`src/rtl/fpu_seq_pkg.sv`:
```
// Shared FPU op encodings and sequencer state type; the ALU decoder imports the
// same code constants so both sides agree on the alu_cont values.
package fpu_seq_pkg;

  localparam logic [3:0] FPU_FADD  = 4'b1000;
  localparam logic [3:0] FPU_FSUB  = 4'b1001;
  localparam logic [3:0] FPU_FMUL  = 4'b1010;
  localparam logic [3:0] FPU_FDIV  = 4'b1011;
  localparam logic [3:0] FPU_FSQRT = 4'b1100;

  typedef enum logic [1:0] {
    ST_IDLE = 2'd0,
    ST_RUN  = 2'd1,
    ST_DONE = 2'd2
  } seq_state_t;

  function automatic logic is_fpu_code(input logic [3:0] code);
    return (code == FPU_FADD) || (code == FPU_FSUB) || (code == FPU_FMUL) ||
           (code == FPU_FDIV) || (code == FPU_FSQRT);
  endfunction

endpackage

```
`src/rtl/fpu_lat_lookup.sv`:
```
// Combinational decode of an FPU code into {legal, latency-1}; the latency-1
// value is loaded straight into the sequencer's down-counter.
module fpu_lat_lookup
  import fpu_seq_pkg::*;
#(
  parameter int LAT_FADD  = 2,
  parameter int LAT_FMUL  = 2,
  parameter int LAT_FDIV  = 10,
  parameter int LAT_FSQRT = 12,
  parameter int CNT_W     = 4
) (
  input  logic [3:0]       alu_cont,
  output logic             legal,
  output logic [CNT_W-1:0] lat_m1
);

  always_comb begin
    legal  = is_fpu_code(alu_cont);
    lat_m1 = '0;
    case (alu_cont)
      FPU_FADD, FPU_FSUB: lat_m1 = CNT_W'(LAT_FADD - 1);
      FPU_FMUL:           lat_m1 = CNT_W'(LAT_FMUL - 1);
      FPU_FDIV:           lat_m1 = CNT_W'(LAT_FDIV - 1);
      FPU_FSQRT:          lat_m1 = CNT_W'(LAT_FSQRT - 1);
      default:            lat_m1 = '0;
    endcase
  end

endmodule

```
`src/rtl/fpu_op_sequencer.sv`:
```
// Issues one multi-cycle FPU op from EX, stalls the pipe while it runs and
// returns the captured result with a single-cycle valid pulse.
//
// state | meaning
// IDLE  | waiting for an FPU op from EX; stall only in the issue cycle
// RUN   | op in flight, down-counter running, pipe stalled
// DONE  | result valid for one cycle, pipe released
module fpu_op_sequencer
  import fpu_seq_pkg::*;
#(
  parameter int LAT_FADD  = 2,
  parameter int LAT_FMUL  = 2,
  parameter int LAT_FDIV  = 10,
  parameter int LAT_FSQRT = 12,
  parameter int CNT_W     = 4
) (
  input  logic        clk,
  input  logic        rst,
  input  logic        start,
  input  logic [3:0]  alu_cont,
  input  logic [31:0] rs1_val,
  input  logic [31:0] rs2_val,
  input  logic        flush,
  input  logic [31:0] fpu_result,
  output logic [2:0]  fpu_op,
  output logic [31:0] fpu_a,
  output logic [31:0] fpu_b,
  output logic        fpu_en,
  output logic        stall,
  output logic [31:0] result,
  output logic        result_valid,
  output logic        illegal_op
);

  seq_state_t       state, state_nxt;
  logic [CNT_W-1:0] cnt, cnt_nxt;
  logic             legal;
  logic [CNT_W-1:0] lat_m1;
  logic             issue;
  logic             reject;
  logic             capture;

  fpu_lat_lookup #(
    .LAT_FADD (LAT_FADD),
    .LAT_FMUL (LAT_FMUL),
    .LAT_FDIV (LAT_FDIV),
    .LAT_FSQRT(LAT_FSQRT),
    .CNT_W    (CNT_W)
  ) u_lat (
    .alu_cont(alu_cont),
    .legal   (legal),
    .lat_m1  (lat_m1)
  );

  // start while DONE belongs to the instruction just retired, so only IDLE issues
  assign issue   = (state == ST_IDLE) && start && legal && !flush;
  assign reject  = (state == ST_IDLE) && start && !legal && !flush;
  assign capture = (state == ST_RUN) && !flush && (cnt == '0);

  always_comb begin
    state_nxt = state;
    cnt_nxt   = cnt;
    case (state)
      ST_IDLE: begin
        if (issue) begin
          state_nxt = ST_RUN;
          cnt_nxt   = lat_m1;
        end
      end
      ST_RUN: begin
        if (flush) begin
          state_nxt = ST_IDLE;
          cnt_nxt   = '0;
        end else if (cnt == '0) begin
          state_nxt = ST_DONE;
        end else begin
          cnt_nxt = cnt - 1'b1;
        end
      end
      ST_DONE: begin
        state_nxt = ST_IDLE;
      end
      default: begin
        state_nxt = ST_IDLE;
        cnt_nxt   = '0;
      end
    endcase
  end

  always_ff @(posedge clk) begin
    if (rst) begin
      state      <= ST_IDLE;
      cnt        <= '0;
      fpu_op     <= '0;
      fpu_a      <= '0;
      fpu_b      <= '0;
      result     <= '0;
      illegal_op <= 1'b0;
    end else begin
      state      <= state_nxt;
      cnt        <= cnt_nxt;
      illegal_op <= reject;
      if (issue) begin
        fpu_op <= alu_cont[2:0];
        fpu_a  <= rs1_val;
        fpu_b  <= rs2_val;
      end
      if (capture) begin
        result <= fpu_result;
      end
    end
  end

  assign fpu_en       = (state == ST_RUN);
  assign result_valid = (state == ST_DONE);
  assign stall        = issue || (state == ST_RUN);

endmodule
```
`config.mk`:
```
export PLATFORM = asap7
export DESIGN_NAME = fpu_op_sequencer
export DESIGN_NICKNAME = d
export VERILOG_FILES = /design/src/rtl/fpu_seq_pkg.sv /design/src/rtl/fpu_lat_lookup.sv /design/src/rtl/fpu_op_sequencer.sv
export SDC_FILE = /design/constraint.sdc
export NUM_CORES = 1
export LEC_CHECK = 0
export BUFFER_PORTS_ARGS = -buffer_cell BUFx2_ASAP7_75t_R
export CORE_ASPECT_RATIO = 0.75
export CORE_UTILIZATION = 30
export CORNER = TC
export CTS_BUF_LIST = BUFx8_ASAP7_75t_R
export DETAILED_ROUTE_END_ITERATION = 7
export PLACE_DENSITY = 0.63
export SLEW_MARGIN = 20
export SYNTH_ARGS = -nofsm -noshare
export SYNTH_HDL_FRONTEND = slang
export SYNTH_HIERARCHICAL = 1
export SYNTH_MINIMUM_KEEP_SIZE = 0
export SYNTH_SLANG_ARGS = --single-unit
export TNS_END_PERCENT = 10
```
`constraint.sdc`:
```
# times in ps, capacitances in fF
create_clock -name clk -period 220 [get_ports clk]
set_input_delay 33 -clock clk [delete_from_list [all_inputs] [get_ports clk]]
set_output_delay 33 -clock clk [all_outputs]
set_load 2 [all_outputs]
```
==> results.md, run 1 <==
Synthesis:
- The sequential element share of the synthesized area is 47.9%.
- The share of the synthesized area in the top cell type is 47.9%.
- The share of synthesized registers carrying an async set or reset is 0%.
- The average cell area after synthesis is 0.130 sq um.
- The netlist uses 29 different library cells.
- The most instantiated library cell after synthesis is INVx1_ASAP7_75t_R.
- The count of yosys warnings during synthesis is 33.
- After synthesis the netlist holds a flip-flop and latch count of 106.
- The cell area after synthesis is 64.5 sq um.
- The commonest cells after synthesis are INVx1_ASAP7_75t_R, DFFHQNx1_ASAP7_75t_R, OA211x2_ASAP7_75t_R.
- The synthesized design spends more area on one cell type than any other, namely DFFHQNx1_ASAP7_75t_R.
- The number of nets in the synthesized netlist is 599.
- After technology mapping, the gate count stands at 495.
- By area the synthesized netlist is led by DFFHQNx1_ASAP7_75t_R, OA211x2_ASAP7_75t_R, NAND2x1_ASAP7_75t_R, INVx1_ASAP7_75t_R, OR2x2_ASAP7_75t_R.
- Among all flip-flop cells after synthesis, the most frequent one is DFFHQNx1_ASAP7_75t_R.

Detailed routing:
- The pre-antenna-repair detailed-routing pass consisted of 4 iterations.
- The final route contains 4949 vias.
- The post-detailed-route wirelength per cell is 1.87 microns.
- The detailed router put a total of 623 microns of wire on M2.
- The number of routed nets with antenna violations is 0.
- The total wirelength of the detailed-routed design is 1510 microns.
- In the detailed route, the total length drawn on M4 is 171 microns.
- The first routing iteration left 103 violations.
- For this run, design rule violations remaining after detail routing come to 0.
- The total M3 wirelength after detailed routing is 600 microns.
- After detailed routing, the number of vias per cell comes to 6.13.

Critical path:
- At the worst endpoint, the required time is 187 ps.
- For this design, the slowest cell found on the critical path is DFFHQNx1_ASAP7_75t_R.
- STA classifies the critical path endpoint as a primary output.
- The endpoint identified for the worst register-to-register timing path is result[16].
- The number of cell instances on the worst register-to-register path is 7.
- The critical path is of the flop to primary output type.
- Of all nets on the critical path, the largest fanout is 2.
- The family of cells with the greatest summed delay on the critical path is simple AND/OR/NAND/NOR gates.
- In this run the critical register-to-register path is launched from state[1].
- The number of gates on the worst path with buffers counted is 5.
- The worst register-to-register path has a setup slack of -43 ps.
- The launch point of the critical path is state[1].
- The startpoint type of the worst setup path is a flop.
- Traced cell by cell, the critical path runs through NAND2x1 -> OR4x1 -> BUFx12f -> OAI21x1 -> BUFx3.
- The buffer and inverter count on the worst path is 2.
- Data on the critical path arrives at its endpoint at 232 ps.
- The maximum cell stage delay along the critical path is 60 ps.

Floorplan:
- The area enclosed by the die boundary is 278 sq um.
- The initial cell density of the core is 30.7%.
- In this run the standard cell core region covers 210 sq um.
- The die is 18.9 microns wide.
- The boundary pin count is 207.
- The placement row count is 46.
- The die span in y is 14.7 microns.

Place:
- After detailed placement, the total cell area comes to 82.2 sq um.
- The half-perimeter wire length of the detailed placement result is 1130 microns.
- The count of input and output buffers is 206.
- The number of cells after detailed placement is 785.
- The weighted congestion at the end of routability-driven global placement is 0.529.
- Prior to clock tree synthesis, the placed netlist has a worst setup slack of -45.7 ps.

STA:
- The share of the clock period used by the worst path after layout is 120%.
- The setup slack of the critical path after layout is -44.7 ps.
- The worst max-slew margin expressed relative to the limit is 70.8%.
- The count of pins over their slew limit is 0.
- Subtracting the final worst setup slack from the clock period gives 265 ps.
- The setup violation total in the final timing report is 106.
- The final number of hold-violating endpoints is 0.
- The worst-margin pin slew is 93.4 ps.
- The achievable clock frequency is 3780 MHz.
- Setup repair after global routing could not meet its margin everywhere.
- Clock skew on the completed layout was measured at 2.98 ps.

Hold path:
- The end of the worst hold path is fpu_a[22].
- The origin of the worst min-delay path is rs1_val[22].
- The worst hold path passes through 2 cells.
- The worst min-delay path class is primary input to flop.

CTS:
- The cell sitting at the root of the clock tree is a BUFx8_ASAP7_75t_R.
- For this design, the sink count on the clock tree is 106.
- The TritonCTS clock tree is built.
- The clock-pin slew reported for the worst setup and hold paths after clock tree synthesis is 21 ps.
- The clock tree synthesis step divided the H-tree into 3 levels.
- Counting along the longest clock path gives a buffer depth of 2.
- TritonCTS created 9 clock buffers.
- The clock reaches the later pin of the worst-skew pair after 56 ps.

Run status:
- The flow ran to the end, but the final reports show violations.
- The checks that failed: setup timing.

Cells and area:
- The post-layout net count is 816.
- The number of cells in the finished layout apart from fillers is 808.
- Cells with a size suffix above 1 make up 58.1% of the layout.
- Once layout is done, the placed cells without fillers occupy 86.1 sq um.
- From synthesis to final layout, the design area changed by 33.5%.
- The final antenna diode count is 0.

GRT:
- Global routing finished with a remaining overflow of 0.
- The first global-routing pass estimated 2340 microns of wire.
- Entering global routing, the biggest net connects 56 pins.
- The total routing resource utilization after global routing is 6.62%.
- The via count of the first global-routing pass is 4680.

Pwr:
- The maximum vdd drop is 3.85 mV.
- For this design the static power due to leakage is 0.0914 uW.
- For this design the ratio of total power to cell area is 13400 nW/um^2.

Flow run:
- The tool flagged a number of max-cap violations equal to 0.
[flip-flops by register name, indices dropped and copies added, names as in the netlist]
name / count
illegal_op: 1
result: 32
fpu_op: 3
fpu_a: 32
cnt: 4
fpu_b: 32
state: 2
[cell type report]
cell class / count / area, sq um
multi-input cells: 240 / 25.5
tie cells: 1 / 0.0437
clock buffers: 11 / 1.92
inverters: 109 / 4.84
well taps: 92 / 2.68
flip-flops and latches: 106 / 30.9
fillers: 1025 / 124
clock inverters: 4 / 0.321
repair buffers: 245 / 19.9
[worst register-to-register path, stage by stage (launching register included)]
cell,delay (ps)
DFFHQNx1_ASAP7_75t_R,60
BUFx3_ASAP7_75t_R,22
BUFx3_ASAP7_75t_R,19
INVx3_ASAP7_75t_R,9
OR5x1_ASAP7_75t_R,55
BUFx6f_ASAP7_75t_R,30
OR2x2_ASAP7_75t_R,30
OA211x2_ASAP7_75t_R,35
[cell usage in the layout, fill, tap and decap left out, types with 11 or more instances in the layout]
master / instances
BUFx2_ASAP7_75t_R: 204
INVx1_ASAP7_75t_R: 106
DFFHQNx1_ASAP7_75t_R: 106
OA211x2_ASAP7_75t_R: 102
NAND2x1_ASAP7_75t_R: 70
OR2x2_ASAP7_75t_R: 32
BUFx3_ASAP7_75t_R: 20
BUFx6f_ASAP7_75t_R: 15
BUFx8_ASAP7_75t_R: 11
[power by group]
| part | leakage [uW] | switching (uW) | internal, uW |
|---|---|---|---|
| Sequential | 0.0234 | 13.9 | 599 |
| Clock | 0.00298 | 195 | 178 |
| Combinational | 0.0650 | 71.6 | 94.1 |
| Total | 0.0914 | 281 | 870 |
[metrics by stage]
stage	total power, uW	setup TNS, ps	utilization [%]	hold slack, ps
final	1150	-3796	41.0	5.77
after global routing	1180	-4662	41.0	2.59
after CTS	1160	-3779	41.0	5.01
after detailed placement	797	-3298	39.2	55.7
after global placement	797	-3042	39.2	55.2
after floorplan	730	-2066	-	27.7
[kinds of logic (layout without fill, tap and decap cells)]
group | Yosys count | after routing | synth area share, %
buf+inv | 148 | 369 | 12.9
flops | 106 | 106 | 47.9
simple gates | 121 | 121 | 17.2
other cells | 1 | 1 | 0.0678
xor+xnor | 2 | 2 | 0.497
compound gates | 117 | 117 | 21.4
[how the worst max path moves through the flow]
stage                      end  slack, ps
floorplan           result[10]        -24
global placement         stall        -41
detailed placement   fpu_b[10]        -46
CTS                      stall        -52
global route             stall        -55
finish                   stall        -45
[layer usage]
metal	share of wire [%]	up-vias	global-route usage, %
M1	-	2018	-
M2	41	2476	14.8
M3	40	318	11.0
M4	11	137	4.03
M5	7.6	0	2.92
M6	0	0	0
M7	0	-	0
[repair_timing]
action / 4_1_cts / 5_1_grt
setup buffers: 6 / 1
hold endpoints to repair: 2 / 0
hold buffers: 1 / 0
pin swaps: 34 / 5
setup endpoints to repair: 106 / 107
gates resized for setup: 22 / 5
cloned: 1 / 0
Note: power is estimated with default switching activity, not from simulation.
==> run 2, diff against run 1 <==
--- a/config.mk
+++ b/config.mk
@@ -7,11 +7,13 @@
 export LEC_CHECK = 0
 export BUFFER_PORTS_ARGS = -buffer_cell BUFx2_ASAP7_75t_R
 export CORE_ASPECT_RATIO = 0.75
+export CORE_MARGIN = 1
 export CORE_UTILIZATION = 30
 export CORNER = TC
 export CTS_BUF_LIST = BUFx8_ASAP7_75t_R
 export DETAILED_ROUTE_END_ITERATION = 7
 export PLACE_DENSITY = 0.63
+export REMOVE_ABC_BUFFERS = 1
 export SLEW_MARGIN = 20
 export SYNTH_ARGS = -nofsm -noshare
 export SYNTH_HDL_FRONTEND = slang
==> run 2 against run 1 <==
  * The run still ends with setup timing unresolved
  * Cell area rose by 0.27%
  * Routed wire length decreased by 1.2%
  * Sequential power barely moved
  * Fmax grew 2.8%
  * Sequential share of layout area down 0.097 points
  * Non-clock buffer count rose by 6
  * Clock power is 3% higher
  * Critical path depth up 2
  * Worst setup slack better by 7.2 ps
  * Cell count rose by 0.87%
  * Global-route usage shrank 0.19 points
  * Hold slack worse by 0.78 ps
  * Largest cell class unchanged
==> results.md, run 2 (synthesis gave the netlist of run 1 again) <==
Run status:
- The run finished, with violations left.
- The final reports fail on setup timing.

Pwr:
- The cell-internal power is 863 uW.
- The share of power burned in registers is 52.7%.
- The clock network is responsible for 33.1% of the overall power.
- Summed over all cells, the static leakage comes to 0.0908 uW.
- The combinational share of power is 14.2%.
- The switching power is 298 uW.
- The maximum vdd drop is 4.64 mV.
- The switching share of power is 25.7%.
- For this design the ratio of total power to cell area is 13400 nW/um^2.

Detailed routing:
- The routed wire length on M4 is 180 microns.
- For this block, wires on M2 add up to 689 microns.
- The total wirelength of the detailed-routed design is 1490 microns.
- The first TritonRoute pass finished after 4 iterations.
- The number of routed nets with antenna violations is 0.
- The via count is 4904.
- The detailed router used layers up to and including M5.
- The DRC violation total after the first TritonRoute iteration is 130.
- For this run, design rule violations remaining after detail routing come to 0.
- The via density per instance is 6.02.
- The post-detailed-route wirelength per cell is 1.83 microns.
- After detailed routing, the M3 layer carries 535 microns of wire.

Cells and area:
- The synthesis-to-layout area growth is 33.8%.
- The largest registers in the layout are fpu_a x32, fpu_b x32, result x32.
- In the layout the commonest cells are BUFx2_ASAP7_75t_R, INVx1_ASAP7_75t_R, DFFHQNx1_ASAP7_75t_R.
- At the end of the flow, the number of nets in the layout was 822.
- The number of cells in the finished layout apart from fillers is 815.
- 0 antenna diodes ended up in the layout.
- After filler insertion, the fill cell instance count of the layout stands at 1045.
- Leaving out fill and tap cells, the most frequent cell in the layout is BUFx2_ASAP7_75t_R.
- The post-route netlist has 58.2% of its cells at a drive strength greater than 1.

Critical path:
- STA classifies the critical path endpoint as a flop.
- The startpoint type of the worst setup path is a flop.
- The worst setup path is of the flop to flop kind.
- Data on the critical path is required at its endpoint by 271 ps.
- The data arrival time of the critical path is 309 ps.
- The maximum net fanout on the critical path is 11.

STA:
- The final number of hold-violating endpoints is 0.
- The smallest clock period supported by the final layout is computed as 257 ps.
- The worst max-slew margin expressed relative to the limit is 75.2%.
- The setup slack of the critical path after layout is -37.5 ps.
- For the final database, setup skew stands at 4.72 ps.
- The count of pins over their slew limit came to 0.
- For the pin with the worst max-slew slack, the measured transition is 79.5 ps.
- The worst hold slack is 4.99 ps.
- The worst path uses 117% of the clock period.
- Setup repair after global routing could not meet its margin everywhere.
- The setup violation total in the final timing report is 107.
- The achievable clock frequency is 3880 MHz.

CTS:
- The clock-pin slew reported for the worst setup and hold paths after clock tree synthesis is 22 ps.
- At the later pin of the worst-skew pair, clock insertion delay measures 58 ps.
- The clock sink total is 106.
- The clock passes through at most 2 buffers.
- The CTS buffer count is 9.
- The cell sitting at the root of the clock tree is a BUFx8_ASAP7_75t_R.
- The TritonCTS clock tree is built.
- The H-tree was split into 3 levels.

Floorplan:
- After floorplanning, the core was sized to cover 210 sq um.
- The die span in y is 14.7 microns.
- The boundary pin count is 207.
- The initial cell density of the core is 30.7%.
- The floorplan has 46 rows.
- The area enclosed by the die boundary is 278 sq um.
- The width of the chip is 18.9 microns.

GRT:
- Entering global routing, the biggest net connects 58 pins.
- The first global-routing pass estimated 2280 microns of wire.
- The via count of the first global-routing pass is 4457.
- Global routing finished with a remaining overflow of 0.
- Global routing used 6.43% of the available tracks.

Place:
- The number of cells after detailed placement is 792.
- The wire-length estimate of the detail-placed layout is 1130 microns.
- The count of buffers added on input and output ports is 206.
- The weighted congestion at the end of routability-driven global placement is 0.533.

Hold path:
- The worst min-delay path class is primary input to flop.

Flow run:
- Across the run, the number of max-cap violations was 0.
==> run 2: path summary, 6_finish.rpt <==
check                   start          to  slack (ps)  cells after the start
setup / recovery     state[1]  result[20]         -37                      7
hold / removal    rs2_val[17]   fpu_b[17]           5                      2
setup reg to reg     state[1]  result[20]         -37                      7
hold reg to reg     result[1]   result[1]          75                      2
==> run 2: critical path: stages, from the launching register on <==
cell	delay, ps
DFFHQNx1_ASAP7_75t_R	59
BUFx3_ASAP7_75t_R	23
BUFx6f_ASAP7_75t_R	16
INVx3_ASAP7_75t_R	6
OR5x1_ASAP7_75t_R	54
BUFx6f_ASAP7_75t_R	30
OR2x2_ASAP7_75t_R	25
OA211x2_ASAP7_75t_R	34
==> run 2: stage by stage <==
stage                     power, uW  utilization [%]  setup TNS [ps]  instance area, sq um  worst slack [ps]
final                          1160             41.1           -3250                  86.4             -37.5
after global routing           1190             41.1           -3971                  86.4             -44.9
after CTS                      1170             41.0           -2786                  86.0             -37.7
after detailed placement        798             39.4           -3348                  82.7             -43.6
after global placement          798             39.4           -3255                  82.7             -41.8
after floorplan                 732                -          -32914                  61.0              -432
==> run 2: per-layer routing <==
metal | up-vias | GRT usage [%]
M7 | - | 0
M4 | 106 | 3.65
M6 | 0 | 0
M1 | 2031 | -
M3 | 341 | 9.37
M2 | 2426 | 16.6
M5 | 0 | 2.39
==> run 2: layout make-up <==
cell class,count,area [sq um],share of cell area [%]
sequential,106,30.9,35.8
inverter,109,4.81,5.57
clock inverter,6,0.802,0.929
timing repair buffer,251,20.0,23.1
tap,92,2.68,3.11
tie,1,0.0437,0.0507
multi-input combinational,240,25.4,29.4
clock buffer,10,1.75,2.03
==> run 2: repair_timing <==
item | in CTS | in global routing
setup endpoints to repair | 107 | 107
hold endpoints to repair | 2 | 0
gates cloned | 0 | 1
gates resized for setup | 10 | 4
setup buffers | 4 | 1
pin swaps | 21 | 14
hold buffers | 1 | 0
==> run 2: power groups by stage <==
stage          Sequential (uW)  Combinational (uW)  Clock, uW
3_3_place_gp               636                 162          0
3_5_place_dp               635                 163          0
5_1_grt                    613                 173        408
2_1_floorplan              635                97.0          0
4_1_cts                    613                 165        394
6_report                   612                 164        385
==> run 3, diff against run 2 <==
--- a/config.mk
+++ b/config.mk
@@ -14,6 +14,7 @@
 export DETAILED_ROUTE_END_ITERATION = 7
 export PLACE_DENSITY = 0.63
 export REMOVE_ABC_BUFFERS = 1
+export SKIP_LAST_GASP = 1
 export SLEW_MARGIN = 20
 export SYNTH_ARGS = -nofsm -noshare
 export SYNTH_HDL_FRONTEND = slang
==> run 3 against run 2 <==
  * The run still ends with setup timing unresolved
  * First-iteration DRC count decreased by 6.2%
  * Critical path depth unchanged
  * Routed wire length increased by 0.47%
  * Combinational power about the same
  * Critical endpoint is now result[7]
==> results.md, run 3 (synthesis gave the netlist of run 1 again) <==
Cells and area:
- The post-layout net count is 822.
- The synthesis-to-layout area growth is 33.5%.
- In the final layout, the share of cells above drive strength 1 is 58.1%.
- The largest registers in the layout are fpu_a x32, fpu_b x32, result x32.
- The top cell types in the final layout, fill and taps aside, are BUFx2_ASAP7_75t_R, INVx1_ASAP7_75t_R, DFFHQNx1_ASAP7_75t_R.
- The share of the core filled with cells is 41.0%.
- The commonest non-fill, non-tap cell in the layout is BUFx2_ASAP7_75t_R.
- 0 antenna diodes ended up in the layout.
- The number of filler instances in the final layout is 1048.

GRT:
- The overall overflow remaining after global route is 0.
- Entering global routing, the biggest net connects 58 pins.
- Global routing used 6.43% of the available tracks across all layers.
- The via count of the first global-routing pass is 4464.
- The wire length of the first global-routing pass is 2280 microns.

Detailed routing:
- The total wirelength of the detailed-routed design is 1500 microns.
- The total M3 wirelength after detailed routing is 533 microns.
- The post-detailed-route wirelength per cell is 1.84 microns.
- Using the TritonRoute via totals, the vias-per-cell ratio works out to 6.04.
- The DRC violation total after the first TritonRoute iteration is 122.
- In the detailed route, the total length drawn on M4 is 183 microns.
- The number of search-and-repair iterations in the first detailed-routing pass is 2.
- The via count is 4923.
- In this run the top signal layer used is M5.
- After detailed routing, the wire length on M2 is 695 microns.
- For this run, design rule violations remaining after detail routing come to 0.
- The number of routed nets with antenna violations is 0.

CTS:
- The tree built by TritonCTS fans out to 106 sinks.
- The cell sitting at the root of the clock tree is a BUFx8_ASAP7_75t_R.
- The maximum clock insertion buffer count is 2.
- TritonCTS built the clock tree.
- The clock-pin slew reported for the worst setup and hold paths after clock tree synthesis is 22 ps.
- The latest clock arrival within the worst-skew pair is 57 ps.
- TritonCTS created 9 clock buffers.
- The H-tree level count is 3.

STA:
- The worst hold slack is 5.07 ps.
- Clock skew on the completed layout was measured at 4.52 ps.
- The share of the clock period used by the worst path after layout is 117%.
- The worst-margin pin slew is 79.3 ps.
- The final number of hold-violating endpoints is 0.
- The worst max-slew margin expressed relative to the limit is 75.2%.
- The final period demand of the worst path is 258 ps.
- The setup violation total in the final timing report is 107.
- The count of pins over their slew limit is 0.
- Setup slack on the critical path of the routed design comes to -38.0 ps.
- Setup repair after global routing could not meet its margin everywhere.
- For this run, the top clock speed supported by timing is 3880 MHz.

Floorplan:
- The total core area is 210 sq um.
- From left edge to right edge, the die measures 18.9 microns.
- The floorplan step defined a die boundary enclosing 278 sq um.
- The die span in y is 14.7 microns.
- The initialized floorplan defines 46 standard-cell rows.
- The initial cell density of the core is 30.7%.
- 207 I/O pins were placed.

Critical path:
- The startpoint type of the worst setup path is a flop.
- Along the worst path, the maximum fanout reaches 14.
- The required time of the critical path is 271 ps.
- STA puts the critical path data arrival time at 309 ps.
- The path type of the worst setup path is flop to flop.
- The number of cell instances on the worst register-to-register path is 7.
- The setup slack on the worst flop-to-flop path is -38 ps.
- The worst register-to-register path ends at result[7].
- The critical path ends at result[7].
- The launch point of the critical path is state[1].
- STA classifies the critical path endpoint as a flop.
- The startpoint identified for the worst register-to-register timing path is state[1].

Pwr:
- The overall power is 1160 uW.
- In this run the static leakage power is 0.0904 uW.
- The maximum vdd drop is 4.63 mV.
- The power per standard cell area is 13500 nW/um^2.

Run status:
- The flow ran to the end, but the final reports show violations.
- The final reports fail on setup timing.

Flow run:
- The count of maximum capacitance violations is 0.

Place:
- The half-perimeter wire length of the detailed placement result is 1130 microns.
- The worst setup slack before clock tree synthesis is -43.6 ps.
- The count of input and output buffers is 206.
- Routability-driven placement finished with a final weighted congestion of 0.533.

Hold path:
- The worst min-delay path class is primary input to flop.
-- run 3: layout make-up --
cell class	instances	area (sq um)	area share [%]
Clock buffer	10	1.75	2.03
Inverter	109	4.81	5.58
Sequential cell	106	30.9	35.9
Timing Repair Buffer	251	19.9	23.1
Tie cell	1	0.0437	0.0508
Tap cell	92	2.68	3.11
Clock inverter	6	0.802	0.931
Multi-Input combinational cell	240	25.3	29.3
-- run 3: worst min-delay path by stage --
| stage | from | to | slack, ps | cells after the start |
|---|---|---|---|---|
| 5_1_grt | rs2_val[17] | fpu_b[17] | 2 | 2 |
| 6_report | rs2_val[17] | fpu_b[17] | 5 | 2 |
| 3_5_place_dp | rst | state[0] | 55 | 2 |
| 4_1_cts | rs2_val[17] | fpu_b[17] | 4 | 2 |
| 2_1_floorplan | rst | state[0] | 28 | 1 |
| 3_3_place_gp | rst | state[0] | 55 | 2 |
-- run 3: worst max-delay path, cell delays in order (launching register included) --
cell and delay [ps]:
DFFHQNx1_ASAP7_75t_R 59, BUFx3_ASAP7_75t_R 23, BUFx6f_ASAP7_75t_R 16, INVx3_ASAP7_75t_R 6, OR5x1_ASAP7_75t_R 54, BUFx6f_ASAP7_75t_R 32
OR2x2_ASAP7_75t_R 25, OA211x2_ASAP7_75t_R 34
-- run 3: report_power, final --
group	switching, uW	internal [uW]
logic	70.7	93.0
clock network	213	172
registers	14.1	598
total	298	862
-- run 3: timing repair --
item	in CTS	in global routing
pin swaps	1	2
gates cloned	0	1
endpoints found under the hold margin	2	0
setup endpoints to repair	107	107
resized for setup	7	3
setup buffers	4	1
hold buffers	1	0
-- run 3: per-stage QoR --
| stage | cell area, sq um | setup TNS (ps) | cells |
|---|---|---|---|
| 6_report | 86.2 | -3236 | 815 |
| 2_1_floorplan | 61.0 | -32914 | 456 |
| 3_5_place_dp | 82.7 | -3348 | 792 |
| 5_1_grt | 86.2 | -3960 | 815 |
| 4_1_cts | 85.9 | -2803 | 813 |
| 3_3_place_gp | 82.7 | -3255 | 792 |
-- run 3: per-layer routing --
layer  track usage (%)  vias to the layer above
M2                16.6                     2440
M3                9.33                      346
M4                3.64                      106
M1                   -                     2031
M6                   0                        0
M5                2.39                        0
M7                   0                        -
